--- config.mk ---
export PLATFORM = ihp-sg13g2
export DESIGN_NAME = ether_udp_rx_parser
export DESIGN_NICKNAME = d
export VERILOG_FILES = /design/src/rtl/ether_pkg.sv /design/src/rtl/ether_crc32_d8.sv /design/src/rtl/ether_udp_rx_parser.sv
export SDC_FILE = /design/constraint.sdc
export NUM_CORES = 1
export LEC_CHECK = 0
export ABC_AREA = 0
export BUFFER_PORTS_ARGS = -buffer_cell sg13g2_buf_2
export CORE_MARGIN = 30
export CORE_UTILIZATION = 50
export CTS_CLUSTER_SIZE = 6
export DETAILED_ROUTE_END_ITERATION = 8
export PLACE_DENSITY_LB_ADDON = 0.3
export SLEW_MARGIN = 20
export SYNTH_ARGS = -nofsm -noshare
export SYNTH_HDL_FRONTEND = slang
export SYNTH_SLANG_ARGS = --single-unit
--- constraint.sdc ---
create_clock -name phy_rx_clk -period 2.6 [get_ports phy_rx_clk]
set_input_delay 0.13 -clock phy_rx_clk [delete_from_list [all_inputs] [get_ports phy_rx_clk]]
set_output_delay 0.13 -clock phy_rx_clk [all_outputs]
set_load 0.05 [all_outputs]
--- src/rtl/ether_pkg.sv ---
// Shared constants and state encoding for the GMII UDP receive path.
// Imported by the parser and by the reusable CRC-32 byte engine.
package ether_pkg;

    localparam logic [15:0] ETHERTYPE_IPV4 = 16'h0800;
    localparam logic [7:0]  IP_VER_IHL     = 8'h45;
    localparam logic [7:0]  IP_PROTO_UDP   = 8'h11;
    localparam int          HDR_LEN        = 42;
    localparam logic [31:0] CRC32_RESIDUE  = 32'hDEBB20E3;
    localparam logic [31:0] CRC32_POLY_R   = 32'hEDB88320;
    localparam logic [7:0]  PREAMBLE       = 8'h55;
    localparam logic [7:0]  SFD            = 8'hD5;

    typedef enum logic [2:0] {
        IDLE,
        PRE,
        HDR,
        PAY,
        TAIL,
        DROP
    } rx_state_e;

endpackage

--- src/rtl/ether_crc32_d8.sv ---
// Reflected CRC-32 next-state for one byte, LSB first.
// Pure combinational; shared with the transmit side.
module ether_crc32_d8
    import ether_pkg::*;
(
    input  logic [31:0] crc_i,
    input  logic [7:0]  data_i,
    output logic [31:0] crc_o
);

    logic [31:0] c;

    always_comb begin
        c = crc_i ^ {24'h0, data_i};
        for (int i = 0; i < 8; i++) begin
            c = c[0] ? ((c >> 1) ^ CRC32_POLY_R) : (c >> 1);
        end
    end

    assign crc_o = c;

endmodule

--- src/rtl/ether_udp_rx_parser.sv ---
// GMII receive parser: filters MAC/IPv4/UDP, streams payload,
// checks FCS and reports a per-frame commit/discard verdict.
module ether_udp_rx_parser
    import ether_pkg::*;
#(
    parameter logic [47:0] MAC_ADDR  = 48'h00301ba0a48e,
    parameter logic [31:0] IP_ADDR   = {8'd172, 8'd16, 8'd0, 8'd230},
    parameter logic [15:0] UDP_PORT  = 16'd4000,
    parameter int          MAX_FRAME = 1518
) (
    input  logic        phy_rx_clk,
    input  logic        rst,
    input  logic        phy_rx_dv,
    input  logic        phy_rx_er,
    input  logic [7:0]  phy_rx_data,
    output logic [7:0]  payload_data,
    output logic        payload_valid,
    output logic        payload_last,
    output logic [15:0] payload_len,
    output logic        frame_ok,
    output logic        frame_err,
    output logic [7:0]  data_out
);

    rx_state_e   state_q, state_d;
    logic [15:0] cnt_q, cnt_d;
    logic [15:0] pay_q, pay_d;
    logic [15:0] ulen_q, ulen_d;
    logic [15:0] len_q, len_d;
    logic [31:0] crc_q, crc_d, crc_nx;
    logic        ucast_q, ucast_d, bcast_q, bcast_d;
    logic        er_q, er_d, ovf_q, ovf_d;
    logic [7:0]  first_q, first_d;
    logic [7:0]  pdata_q, pdata_d, dout_q, dout_d;
    logic        pvalid_q, pvalid_d, plast_q, plast_d;
    logic        ok_q, ok_d, err_q, err_d;
    logic [7:0]  exp_b, mac_b;
    logic        chk_b;

    ether_crc32_d8 u_crc (
        .crc_i  (crc_q),
        .data_i (phy_rx_data),
        .crc_o  (crc_nx)
    );

    // Expected value for each fixed header byte position
    always_comb begin
        exp_b = 8'h00;
        mac_b = 8'h00;
        chk_b = 1'b0;
        case (cnt_q)
            16'd0:  mac_b = MAC_ADDR[47:40];
            16'd1:  mac_b = MAC_ADDR[39:32];
            16'd2:  mac_b = MAC_ADDR[31:24];
            16'd3:  mac_b = MAC_ADDR[23:16];
            16'd4:  mac_b = MAC_ADDR[15:8];
            16'd5:  mac_b = MAC_ADDR[7:0];
            16'd12: begin chk_b = 1'b1; exp_b = ETHERTYPE_IPV4[15:8]; end
            16'd13: begin chk_b = 1'b1; exp_b = ETHERTYPE_IPV4[7:0]; end
            16'd14: begin chk_b = 1'b1; exp_b = IP_VER_IHL; end
            16'd23: begin chk_b = 1'b1; exp_b = IP_PROTO_UDP; end
            16'd30: begin chk_b = 1'b1; exp_b = IP_ADDR[31:24]; end
            16'd31: begin chk_b = 1'b1; exp_b = IP_ADDR[23:16]; end
            16'd32: begin chk_b = 1'b1; exp_b = IP_ADDR[15:8]; end
            16'd33: begin chk_b = 1'b1; exp_b = IP_ADDR[7:0]; end
            16'd36: begin chk_b = 1'b1; exp_b = UDP_PORT[15:8]; end
            16'd37: begin chk_b = 1'b1; exp_b = UDP_PORT[7:0]; end
            default: ;
        endcase
    end

    always_comb begin
        state_d  = state_q;
        cnt_d    = cnt_q;
        pay_d    = pay_q;
        ulen_d   = ulen_q;
        len_d    = len_q;
        crc_d    = crc_q;
        ucast_d  = ucast_q;
        bcast_d  = bcast_q;
        er_d     = er_q;
        ovf_d    = ovf_q;
        first_d  = first_q;
        pdata_d  = pdata_q;
        dout_d   = dout_q;
        pvalid_d = 1'b0;
        plast_d  = 1'b0;
        ok_d     = 1'b0;
        err_d    = 1'b0;
        unique case (state_q)
            IDLE, PRE: begin
                if (!phy_rx_dv) begin
                    state_d = IDLE;
                end else if (phy_rx_data == SFD) begin
                    state_d = HDR;
                    cnt_d   = 16'd0;
                    crc_d   = 32'hFFFFFFFF;
                    ucast_d = 1'b1;
                    bcast_d = 1'b1;
                    er_d    = 1'b0;
                    ovf_d   = 1'b0;
                end else if (phy_rx_data == PREAMBLE) begin
                    state_d = PRE;
                end else begin
                    state_d = DROP;
                end
            end
            HDR: begin
                if (!phy_rx_dv) begin
                    state_d = IDLE;
                end else begin
                    crc_d = crc_nx;
                    cnt_d = cnt_q + 16'd1;
                    if (cnt_q < 16'd6) begin
                        ucast_d = ucast_q & (phy_rx_data == mac_b);
                        bcast_d = bcast_q & (phy_rx_data == 8'hFF);
                    end
                    if (cnt_q == 16'd38) ulen_d[15:8] = phy_rx_data;
                    if (cnt_q == 16'd39) ulen_d[7:0] = phy_rx_data;
                    if ((chk_b && phy_rx_data != exp_b) ||
                        (cnt_q == 16'd5 && !ucast_d && !bcast_d)) begin
                        state_d = DROP;
                    end else if (cnt_q == 16'(HDR_LEN - 1)) begin
                        if (ulen_q < 16'd8) begin
                            state_d = DROP;
                        end else begin
                            len_d   = ulen_q - 16'd8;
                            pay_d   = 16'd0;
                            state_d = (ulen_q == 16'd8) ? TAIL : PAY;
                        end
                    end
                end
            end
            PAY: begin
                if (!phy_rx_dv) begin
                    err_d   = 1'b1;
                    state_d = IDLE;
                end else if (cnt_q >= 16'(MAX_FRAME)) begin
                    ovf_d   = 1'b1;
                    state_d = DROP;
                end else begin
                    crc_d    = crc_nx;
                    cnt_d    = cnt_q + 16'd1;
                    er_d     = er_q | phy_rx_er;
                    pvalid_d = 1'b1;
                    pdata_d  = phy_rx_data;
                    pay_d    = pay_q + 16'd1;
                    if (pay_q == 16'd0) first_d = phy_rx_data;
                    if (pay_q == len_q - 16'd1) begin
                        plast_d = 1'b1;
                        state_d = TAIL;
                    end
                end
            end
            TAIL: begin
                if (!phy_rx_dv) begin
                    if (crc_q == CRC32_RESIDUE && !er_q) begin
                        ok_d = 1'b1;
                        if (len_q != 16'd0) dout_d = first_q;
                    end else begin
                        err_d = 1'b1;
                    end
                    state_d = IDLE;
                end else if (cnt_q >= 16'(MAX_FRAME)) begin
                    ovf_d   = 1'b1;
                    state_d = DROP;
                end else begin
                    crc_d = crc_nx;
                    cnt_d = cnt_q + 16'd1;
                    er_d  = er_q | phy_rx_er;
                end
            end
            DROP: begin
                // Oversize frames report their failure only once dv falls
                if (!phy_rx_dv) begin
                    state_d = IDLE;
                    err_d   = ovf_q;
                    ovf_d   = 1'b0;
                end
            end
            default: state_d = DROP;
        endcase
    end

    always_ff @(posedge phy_rx_clk or negedge rst) begin
        if (!rst) begin
            state_q  <= DROP;
            cnt_q    <= 16'd0;
            pay_q    <= 16'd0;
            ulen_q   <= 16'd0;
            len_q    <= 16'd0;
            crc_q    <= 32'hFFFFFFFF;
            ucast_q  <= 1'b0;
            bcast_q  <= 1'b0;
            er_q     <= 1'b0;
            ovf_q    <= 1'b0;
            first_q  <= 8'h00;
            pdata_q  <= 8'h00;
            dout_q   <= 8'h00;
            pvalid_q <= 1'b0;
            plast_q  <= 1'b0;
            ok_q     <= 1'b0;
            err_q    <= 1'b0;
        end else begin
            state_q  <= state_d;
            cnt_q    <= cnt_d;
            pay_q    <= pay_d;
            ulen_q   <= ulen_d;
            len_q    <= len_d;
            crc_q    <= crc_d;
            ucast_q  <= ucast_d;
            bcast_q  <= bcast_d;
            er_q     <= er_d;
            ovf_q    <= ovf_d;
            first_q  <= first_d;
            pdata_q  <= pdata_d;
            dout_q   <= dout_d;
            pvalid_q <= pvalid_d;
            plast_q  <= plast_d;
            ok_q     <= ok_d;
            err_q    <= err_d;
        end
    end

    assign payload_data  = pdata_q;
    assign payload_valid = pvalid_q;
    assign payload_last  = plast_q;
    assign payload_len   = len_q;
    assign frame_ok      = ok_q;
    assign frame_err     = err_q;
    assign data_out      = dout_q;

endmodule

==> flow_metrics.tcl, run 1 <==
set metrics [dict create \
    wl_metal3_um 13400 \
    tritoncts "done" \
    ant_nets 0 \
    vias 6729 \
    tns_ps 0 \
    fin_cells 1012 \
    timing.hold.ws_ps 33.1 \
    cpPeakStageDelay_ps 260 \
    post_cts_resized 0 \
    drc 0 \
    core_area_um2 28300 \
    synth_cell_type_count 32 \
    antenna_found_initial 0 \
    worst_setup_path_end_kind "flip-flop" \
    period_share_pct 88.5 \
    rrSetupSlack_ps 300 \
    yosys-top-cells-area "dfrbpq_1 (44%), mux2_1 (7.0%), xnor2_1 (6.8%)" \
    slew_headroom_pct 72.2 \
    antennaDiodeCount 0 \
    syn2layout_area_growth_pct 13.3 \
    cp_slowest_cell "nor4_1" \
    reg2reg_depth 12 \
    drt_wl_total_um 28200 \
    cts_sinks 131 \
    worst_ir_drop_vdd_uv 5280 \
    power_density_nw_per_um2 526 \
    routed_via_density 6.65 \
    fin_ws_ps 299 \
    root_buffer "buf_8" \
    first_pass_iters 4 \
    htreeDepth 5 \
    finalCriticalPeriod_ps 2300 \
    wl_per_cell_um 27.9 \
    synth_largest_area_cell "dfrbpq_1" \
    clock.fmax_ghz 0.435 \
    skew_ps 9.63 \
    synth_top_area_share_pct 44.2 \
    num-nets-final 1023 \
    leakagePower_uw 0.845 \
    finalMaxSlewViolations 0 \
    die_h_um 230 \
    path_max_fanout 8 \
    syn_inst 901 \
    violations "fanout limit" \
    hold_viol 0 \
    setup_viol 0 \
    status "complete, but fails checks" \
    wl_metal4_um 750 \
    dpl.cell_count 957 \
    reg2reg_to "pay_q[9]" \
    r2r-start "cnt_q[1]" \
    drv_fanout 1 \
    clock_latency_ps 370 \
    drive_gt1_share_pct 10.3 \
    yosys_warnings 1 \
    post-route-util_pct 58.2 \
    grt_max_degree 17 \
    initial_core_util_pct 51.3 \
    yosys_register_bits 131 \
    io_buffers 47 \
    start_kind "flip-flop" \
    grt_setup_unrepaired "false" \
    taps 0 \
    worst_pin_slew_ps 696 \
    worstPathRequired_ps 2840 \
    crit_type "reg -> reg" \
    drt_iter0_drc 439 \
    grt_usage_pct 7.21 \
    postSynthAreaPerCell_um2 16.1 \
    grt_pass1_wl_um 44800 \
    netlist_area_um2 14500 \
    place_ws_ps 355 \
    crit_chain "buf_1, and2_1, a22oi_1, nor4_1, nand3b_1, nand4_1, nor4_2, o21ai_1, or2_1, a22oi_1, buf_1, a21oi_1" \
    maxCapViolCount 0 \
    hp-class "in -> async" \
    boundaryPins 48 \
    cts.clk_slew.worst_paths_ps 20 \
    grt_overflow 0 \
    grt_pass1_vias 6922 \
    ys_seq_area_share_pct 44.2 \
    dieArea_um2 53100 \
    die_x_um 230 \
    gp_congestion 0.523 \
    cts_max_path_buffers 3 \
    place_hpwl_um 21600 \
    cts_made_buffers 49 \
    syn_nets 913 \
    drt-metal2-wl_um 14000 \
    num_rows 44 \
    worstPathArrival_ps 2540 \
    ys.flop_type "dfrbpq_1" \
]
cell families (layout without fill, tap and decap cells):
kind of cell | Yosys count | after routing | share of synthesized area, %
AOI/OAI and AO/OA | 175 | 175 | 12.1
xor gates and xnor gates | 99 | 99 | 9.91
buffers and inverters | 117 | 228 | 6.38
DFF | 131 | 131 | 44.2
muxes | 56 | 56 | 7.00
and+or+nand+nor | 323 | 323 | 20.4
power breakdown:
part | switching [uW] | total, uW | internal (uW)
sequential | 236 | 3550 | 3320
clock | 729 | 2550 | 1820
combinational | 1460 | 2540 | 1080
timing repair:
item	in CTS	in global routing
setup buffers	0	0
hold buffers	3	0
endpoints found under the hold margin	3	0
worst max-delay path by stage:
stage | start | to | slack (ps) | depth (start not counted)
floorplan | payload_len[6] | state_q[1] | 650 | 11
finish | cnt_q[1] | pay_q[9] | 300 | 12
global placement | cnt_q[1] | pay_q[6] | 420 | 12
global route | cnt_q[9] | pay_q[6] | 100 | 12
CTS | cnt_q[1] | pay_q[0] | 360 | 12
detailed placement | cnt_q[1] | pay_q[0] | 360 | 12
flip-flops by register name (all words and copies together) (netlist names), 3 cells and up:
signal        flops
ulen_q           16
payload_len      16
first_q           8
cnt_q            16
pay_q            16
data_out          8
state_q           3
crc_q            32
payload_data      8
critical path: cells and delay by family (launching register included):
family                 cells  cell delay, ps
DFF                        1             240
buffers and inverters      2             400
and+or+nand+nor            6            1030
AOI/OAI and AO/OA          4             500
metrics by stage:
step	total power [uW]	cell area, um^2
3_5_place_dp	6060	14900
2_1_floorplan	5490	14500
6_report	8650	16400
5_1_grt	9050	16400
3_3_place_gp	6030	14900
4_1_cts	8650	16400
synth_stat cells, types with 4 or more instances:
cell type	number
and3_1	9
nor2_1	56
nand2b_1	14
buf_2	14
or2_1	7
buf_1	59
o21ai_1	70
nor4_2	4
dfrbpq_1	131
inv_1	37
nand3_1	26
nor4_1	23
nor3_1	55
nor2b_1	20
nand2_1	53
xor2_1	31
xnor2_1	68
mux2_1	56
a21oi_1	54
nand4_1	25
buf_8	4
and4_1	6
a22oi_1	13
a21o_1	36
and2_1	19
cell type report:
| cell class | count | area [um^2] |
|---|---|---|
| inverter | 37 | 201 |
| multi-input combinational | 653 | 7160 |
| timing repair buffer | 139 | 1130 |
| clock inverter | 3 | 16.3 |
| clock buffer | 49 | 1500 |
| sequential | 131 | 6420 |
| fill | 1504 | 11800 |
cells in the final DEF (no fill, tap or decap), types with 3 or more instances in the layout:
| cell type | Yosys | routed |
|---|---|---|
| nor2_1 | 56 | 56 |
| nor2b_1 | 20 | 20 |
| nor3_1 | 55 | 55 |
| a21o_1 | 36 | 36 |
| nand2_1 | 53 | 53 |
| and3_1 | 9 | 9 |
| o21ai_1 | 70 | 70 |
| a22oi_1 | 13 | 13 |
| nor4_1 | 23 | 23 |
| and4_1 | 6 | 6 |
| xor2_1 | 31 | 31 |
| dlygate4sd3_1 | 0 | 3 |
| buf_8 | 4 | 33 |
| buf_16 | 1 | 16 |
| xnor2_1 | 68 | 68 |
| buf_1 | 59 | 86 |
| mux2_1 | 56 | 56 |
| and2_1 | 19 | 19 |
| or2_1 | 7 | 7 |
| nand3_1 | 26 | 26 |
| dfrbpq_1 | 131 | 131 |
| buf_2 | 14 | 49 |
| nand2b_1 | 14 | 14 |
| inv_1 | 37 | 40 |
| nand4_1 | 25 | 25 |
| nor4_2 | 4 | 4 |
| a21oi_1 | 54 | 54 |
metal layers:
metal   up-vias  part of all wire (%)  track usage, %
Metal1     3430                     -               -
Metal2     3137                    50            17.1
Metal3      160                    48            12.2
Metal4        2                   2.7          0.0336
Metal5        -                 0.064               0
(Power assumes the default switching activity.)
==> run 2: changes to the inputs <==
- CORE_ASPECT_RATIO: default -> 1.4
- GPL_ROUTABILITY_DRIVEN: default -> 0
- TNS_END_PERCENT: default -> 30
==> flow_metrics.tcl, run 2 (synthesized netlist as in run 1, its figures left out) <==
set metrics [dict create \
    grt_pass1_vias 6675 \
    wl_metal4_um 1420 \
    grt_overflow 0 \
    skew_ps 9.04 \
    largest_register_ffs 32 \
    drive_gt1_share_pct 10.3 \
    dieArea_um2 53300 \
    initial_core_util_pct 50.5 \
    wl_per_cell_um 28.2 \
    finalCriticalPeriod_ps 2310 \
    htreeDepth 5 \
    period_share_pct 88.8 \
    mostFrequentLayoutCell "dfrbpq_1" \
    grt_pass1_wl_um 45200 \
    leakagePower_uw 0.873 \
    hp-class "in -> reg" \
    worst_pin_slew_ps 828 \
    maxCapViolCount 0 \
    num-nets-final 1030 \
    cts_sinks 131 \
    cts_setup_buffers 0 \
    first_pass_iters 5 \
    place_hpwl_um 22100 \
    drt_iter0_drc 492 \
    cts.clk_slew.worst_paths_ps 20 \
    grt_max_degree 17 \
    status "complete, but fails checks" \
    die_x_um 204 \
    post_cts_resized 0 \
    final_cell_mix "dfrbpq_1 (131), buf_1 (89), o21ai_1 (70), xnor2_1 (68)" \
    fin_cells 1019 \
    grt_usage_pct 7.24 \
    worstPathArrival_ps 2540 \
    root_buffer "buf_8" \
    boundaryPins 48 \
    wl_metal3_um 10800 \
    cts_max_path_buffers 3 \
    path_max_fanout 6 \
    setup_viol 0 \
    drc 0 \
    die_h_um 262 \
    routed_via_density 6.68 \
    slew_headroom_pct 67.0 \
    violations "fanout limit" \
    power_density_nw_per_um2 525 \
    antennaDiodeCount 0 \
    regMostFlops "crc_q" \
    clock.fmax_ghz 0.433 \
    worstPathRequired_ps 2840 \
    taps 0 \
    finalMaxSlewViolations 0 \
    start_kind "flip-flop" \
    grt_setup_unrepaired "false" \
    worst_setup_path_end_kind "flip-flop" \
    antenna_found_initial 0 \
    vias 6809 \
    drt_wl_total_um 28800 \
    dpl.cell_count 961 \
    crit_type "reg -> reg" \
    clock_latency_ps 360 \
    worst_ir_drop_vdd_uv 8100 \
    core_area_um2 28800 \
    tritoncts "done" \
    hold_viol 0 \
    num_rows 53 \
    fillers 1520 \
    drt-metal2-wl_um 16600 \
    ant_nets 0 \
    syn2layout_area_growth_pct 13.8 \
    drv_fanout 1 \
    cts_made_buffers 49 \
    io_buffers 47 \
    tns_ps 0 \
]
==> run 2: changes by cell type in the layout (fill, tap and decap cells not counted) <==
| cell | change |
|---|---|
| dlygate4sd3_1 | +3 |
| buf_2 | +2 |
| buf_4 | -1 |
| buf_1 | +3 |
==> run 2: routing by layer <==
metal / part of all wire [%] / GRT usage [%]
Metal3: 37 / 9.54
Metal2: 58 / 20.6
Metal5: 0 / 0
Metal4: 4.9 / 0.0573
==> run 2: critical path, cell delays in order, from the launching register on <==
cell,delay [ps]
dfrbpq_1,210
nor4_2,220
nand2_1,210
buf_1,160
a21oi_1,100
xnor2_1,110
nand4_1,140
nor4_2,180
o21ai_1,150
or2_1,160
a22oi_1,280
buf_2,200
o21ai_1,80
==> run 2: worst paths after layout <==
kind                                      start              end  slack [ps]  cells after the start
min in group asynchronous                   rst        crc_q[22]         360                      2
worst max register to register         cnt_q[9]        pay_q[10]         290                     12
worst min register to register  payload_data[2]  payload_data[2]         280                      2
worst min-delay path             phy_rx_data[2]        ulen_q[2]          30                      2
max in group asynchronous                   rst  payload_len[15]        1470                      5
worst max-delay path                   cnt_q[9]        pay_q[10]         290                     12
==> run 2: timing repair <==
action / in CTS / in global routing
setup endpoints to repair: 0 / 0
hold buffers: 6 / 0
endpoints found under the hold margin: 11 / 0
==> run 2: report_power, final <==
part	internal [uW]	switching [uW]
clock network	1820	735
logic	1090	1460
registers	3320	241
total	6230	2430
==> run 2: per-stage QoR <==
step           total power (uW)  utilization (%)  setup slack [ps]  area (um^2)  hold WS [ps]
5_1_grt                    9070             57.4               118        16500          1.97
6_report                   8660             57.4               291        16500          31.5
3_3_place_gp               6040             51.8               373        14900           272
2_1_floorplan              5490                -               650        14500           227
4_1_cts                    8670             57.4               311        16500          2.68
3_5_place_dp               6060             51.8               334        14900           279
==> run 2: layout make-up <==
cell class,count,area (um^2),area share [%]
inverter,37,201,1.22
sequential,131,6420,38.9
multi-input combinational,653,7160,43.4
clock inverter,3,16.3,0.0989
timing repair buffer,146,1210,7.31
clock buffer,49,1500,9.11
==> run 3: changes to the inputs <==
- SYNTH_HIERARCHICAL: default -> 1
==> flow_metrics.tcl, run 3 <==
set metrics [dict create \
    status "complete, but fails checks" \
    violations "fanout limit" \
    fillers 1616 \
    slew_headroom_pct 69.5 \
    die_h_um 268 \
    wl_per_cell_um 28.7 \
    finalPower_uw 9320 \
    num_rows 54 \
    syn_inst 940 \
    worst_setup_path_end_kind "flip-flop" \
    min_path_cells 3 \
    drv_fanout 1 \
    rrSetupSlack_ps 490 \
    final_cell_mix "dfrbpq_1 (131), xnor2_1 (90), buf_1 (77), o21ai_1 (68), inv_1 (61)" \
    io_buffers 47 \
    drt_iter0_drc 377 \
    antennaDiodeCount 0 \
    cts_sinks 131 \
    antenna_found_initial 0 \
    hold_viol 0 \
    syn_nets 952 \
    htreeDepth 5 \
    tns_ps 0 \
    synth_largest_area_cell "dfrbpq_1" \
    synthTopCellsByCount "dfrbpq_1 (131), xnor2_1 (90), o21ai_1 (68)" \
    fin_ws_ps 492 \
    clock.fmax_ghz 0.474 \
    largest_register_ffs 32 \
    ys_seq_area_share_pct 41.7 \
    maxCapViolCount 0 \
    boundaryPins 48 \
    leakagePower_uw 0.946 \
    synth_top_area_share_pct 41.7 \
    worstPathArrival_ps 2340 \
    hp-start "phy_rx_data[3]" \
    clock_latency_ps 380 \
    post_cts_resized 0 \
    hp-class "in -> reg" \
    regMostFlops "crc_q" \
    routed_via_density 6.63 \
    first_pass_iters 4 \
    fin_cells 1036 \
    num-nets-final 1047 \
    setup_viol 0 \
    finalMaxSlewViolations 0 \
    die_x_um 208 \
    drive_gt1_share_pct 12.3 \
    yosys-top-cells-area "dfrbpq_1 (42%), xnor2_1 (8.5%), mux2_1 (5.3%)" \
    grt_pass1_wl_um 45900 \
    ant_nets 0 \
    grt_max_degree 17 \
    worstPathRequired_ps 2830 \
    taps 0 \
    worst_pin_slew_ps 766 \
    netlist_area_um2 15400 \
    postSynthAreaPerCell_um2 16.4 \
    syn2layout_area_growth_pct 9.06 \
    dpl.cell_count 981 \
    cts_made_buffers 49 \
    cp-startpoint "payload_len[0]" \
    grt_overflow 0 \
    period_share_pct 81.1 \
    tritoncts "done" \
    grt_usage_pct 7.17 \
    start_kind "flip-flop" \
    path_max_fanout 6 \
    cts.clk_slew.worst_paths_ps 30 \
    r2r-start "payload_len[0]" \
    yosys_register_bits 131 \
    dieArea_um2 55700 \
    drc 0 \
    place_hpwl_um 22900 \
    worst_ir_drop_vdd_uv 6740 \
    yosys_warnings 4 \
    core_area_um2 30200 \
    power_density_nw_per_um2 555 \
    finalCriticalPeriod_ps 2110 \
    skew_ps 18.5 \
    min_to "payload_data[3]" \
    initial_core_util_pct 51.0 \
    place_ws_ps 522 \
    vias 6867 \
    drt_wl_total_um 29700 \
    reg2reg_depth 8 \
    reg2reg_to "state_q[0]" \
    synth_cell_type_count 40 \
    grt_setup_unrepaired "false" \
    root_buffer "buf_8" \
    yosysMostFrequentCell "dfrbpq_1" \
    cts_max_path_buffers 3 \
    grt_pass1_vias 6716 \
    mostFrequentLayoutCell "dfrbpq_1" \
    ys.flop_type "dfrbpq_1" \
    crit_type "reg -> reg" \
]
run 3: power breakdown:
| part | internal [uW] | switching (uW) |
|---|---|---|
| combinational | 1230 | 1820 |
| sequential | 3420 | 287 |
| clock | 1820 | 743 |
run 3: through the flow:
| stage | hold slack, ps | utilization, % | area (um^2) |
|---|---|---|---|
| final | 32.5 | 55.6 | 16800 |
| after global routing | 10.5 | 55.6 | 16800 |
| after CTS | 16.2 | 55.6 | 16800 |
| after detailed placement | 277 | 50.4 | 15200 |
| after global placement | 273 | 50.4 | 15200 |
| after floorplan | 227 | - | 15400 |
run 3: how the worst max path moves through the flow:
stage                             to  slack [ps]  cells past startpoint
after CTS                 state_q[0]         490                      8
after global routing      state_q[0]         300                      8
after global placement    state_q[0]         520                      8
after floorplan           state_q[2]         850                     11
after detailed placement  state_q[0]         520                      8
final                     state_q[0]         490                      8
run 3: critical path, stage by stage (launching register included):
cell and delay (ps):
dfrbpq_1 180, nor4_2 320, nand4_1 420, xnor2_1 230
a21oi_1 110, nand4_1 150, o21ai_1 300, mux2_1 230
o21ai_1 40
run 3: cell families after synthesis:
family | Yosys count | share of synthesized area, %
AOI/OAI and AO/OA | 156 | 10.5
DFF | 131 | 41.7
buffers and inverters | 146 | 9.86
and+or+nand+nor | 347 | 21.7
muxes | 47 | 5.56
xor gates and xnor gates | 113 | 10.7
run 3: timing repair:
item	in CTS	in global routing
hold buffers	2	1
setup buffers	0	0
hold endpoints to repair	2	1
run 3: final cells by class:
type	count	area (um^2)	area share, %
multi-input cells	663	7460	44.4
flip-flops and latches	131	6420	38.2
clock buffers	49	1500	8.96
repair buffers	131	1070	6.38
inverters	59	323	1.92
clock inverters	3	16.3	0.0973
run 3: layer usage:
layer	track usage [%]	routed length (um)	up-vias
Metal5	0	0	-
Metal4	0.148	1500	0
Metal3	9.81	11200	210
Metal2	19.7	17000	3157
Metal1	-	-	3500
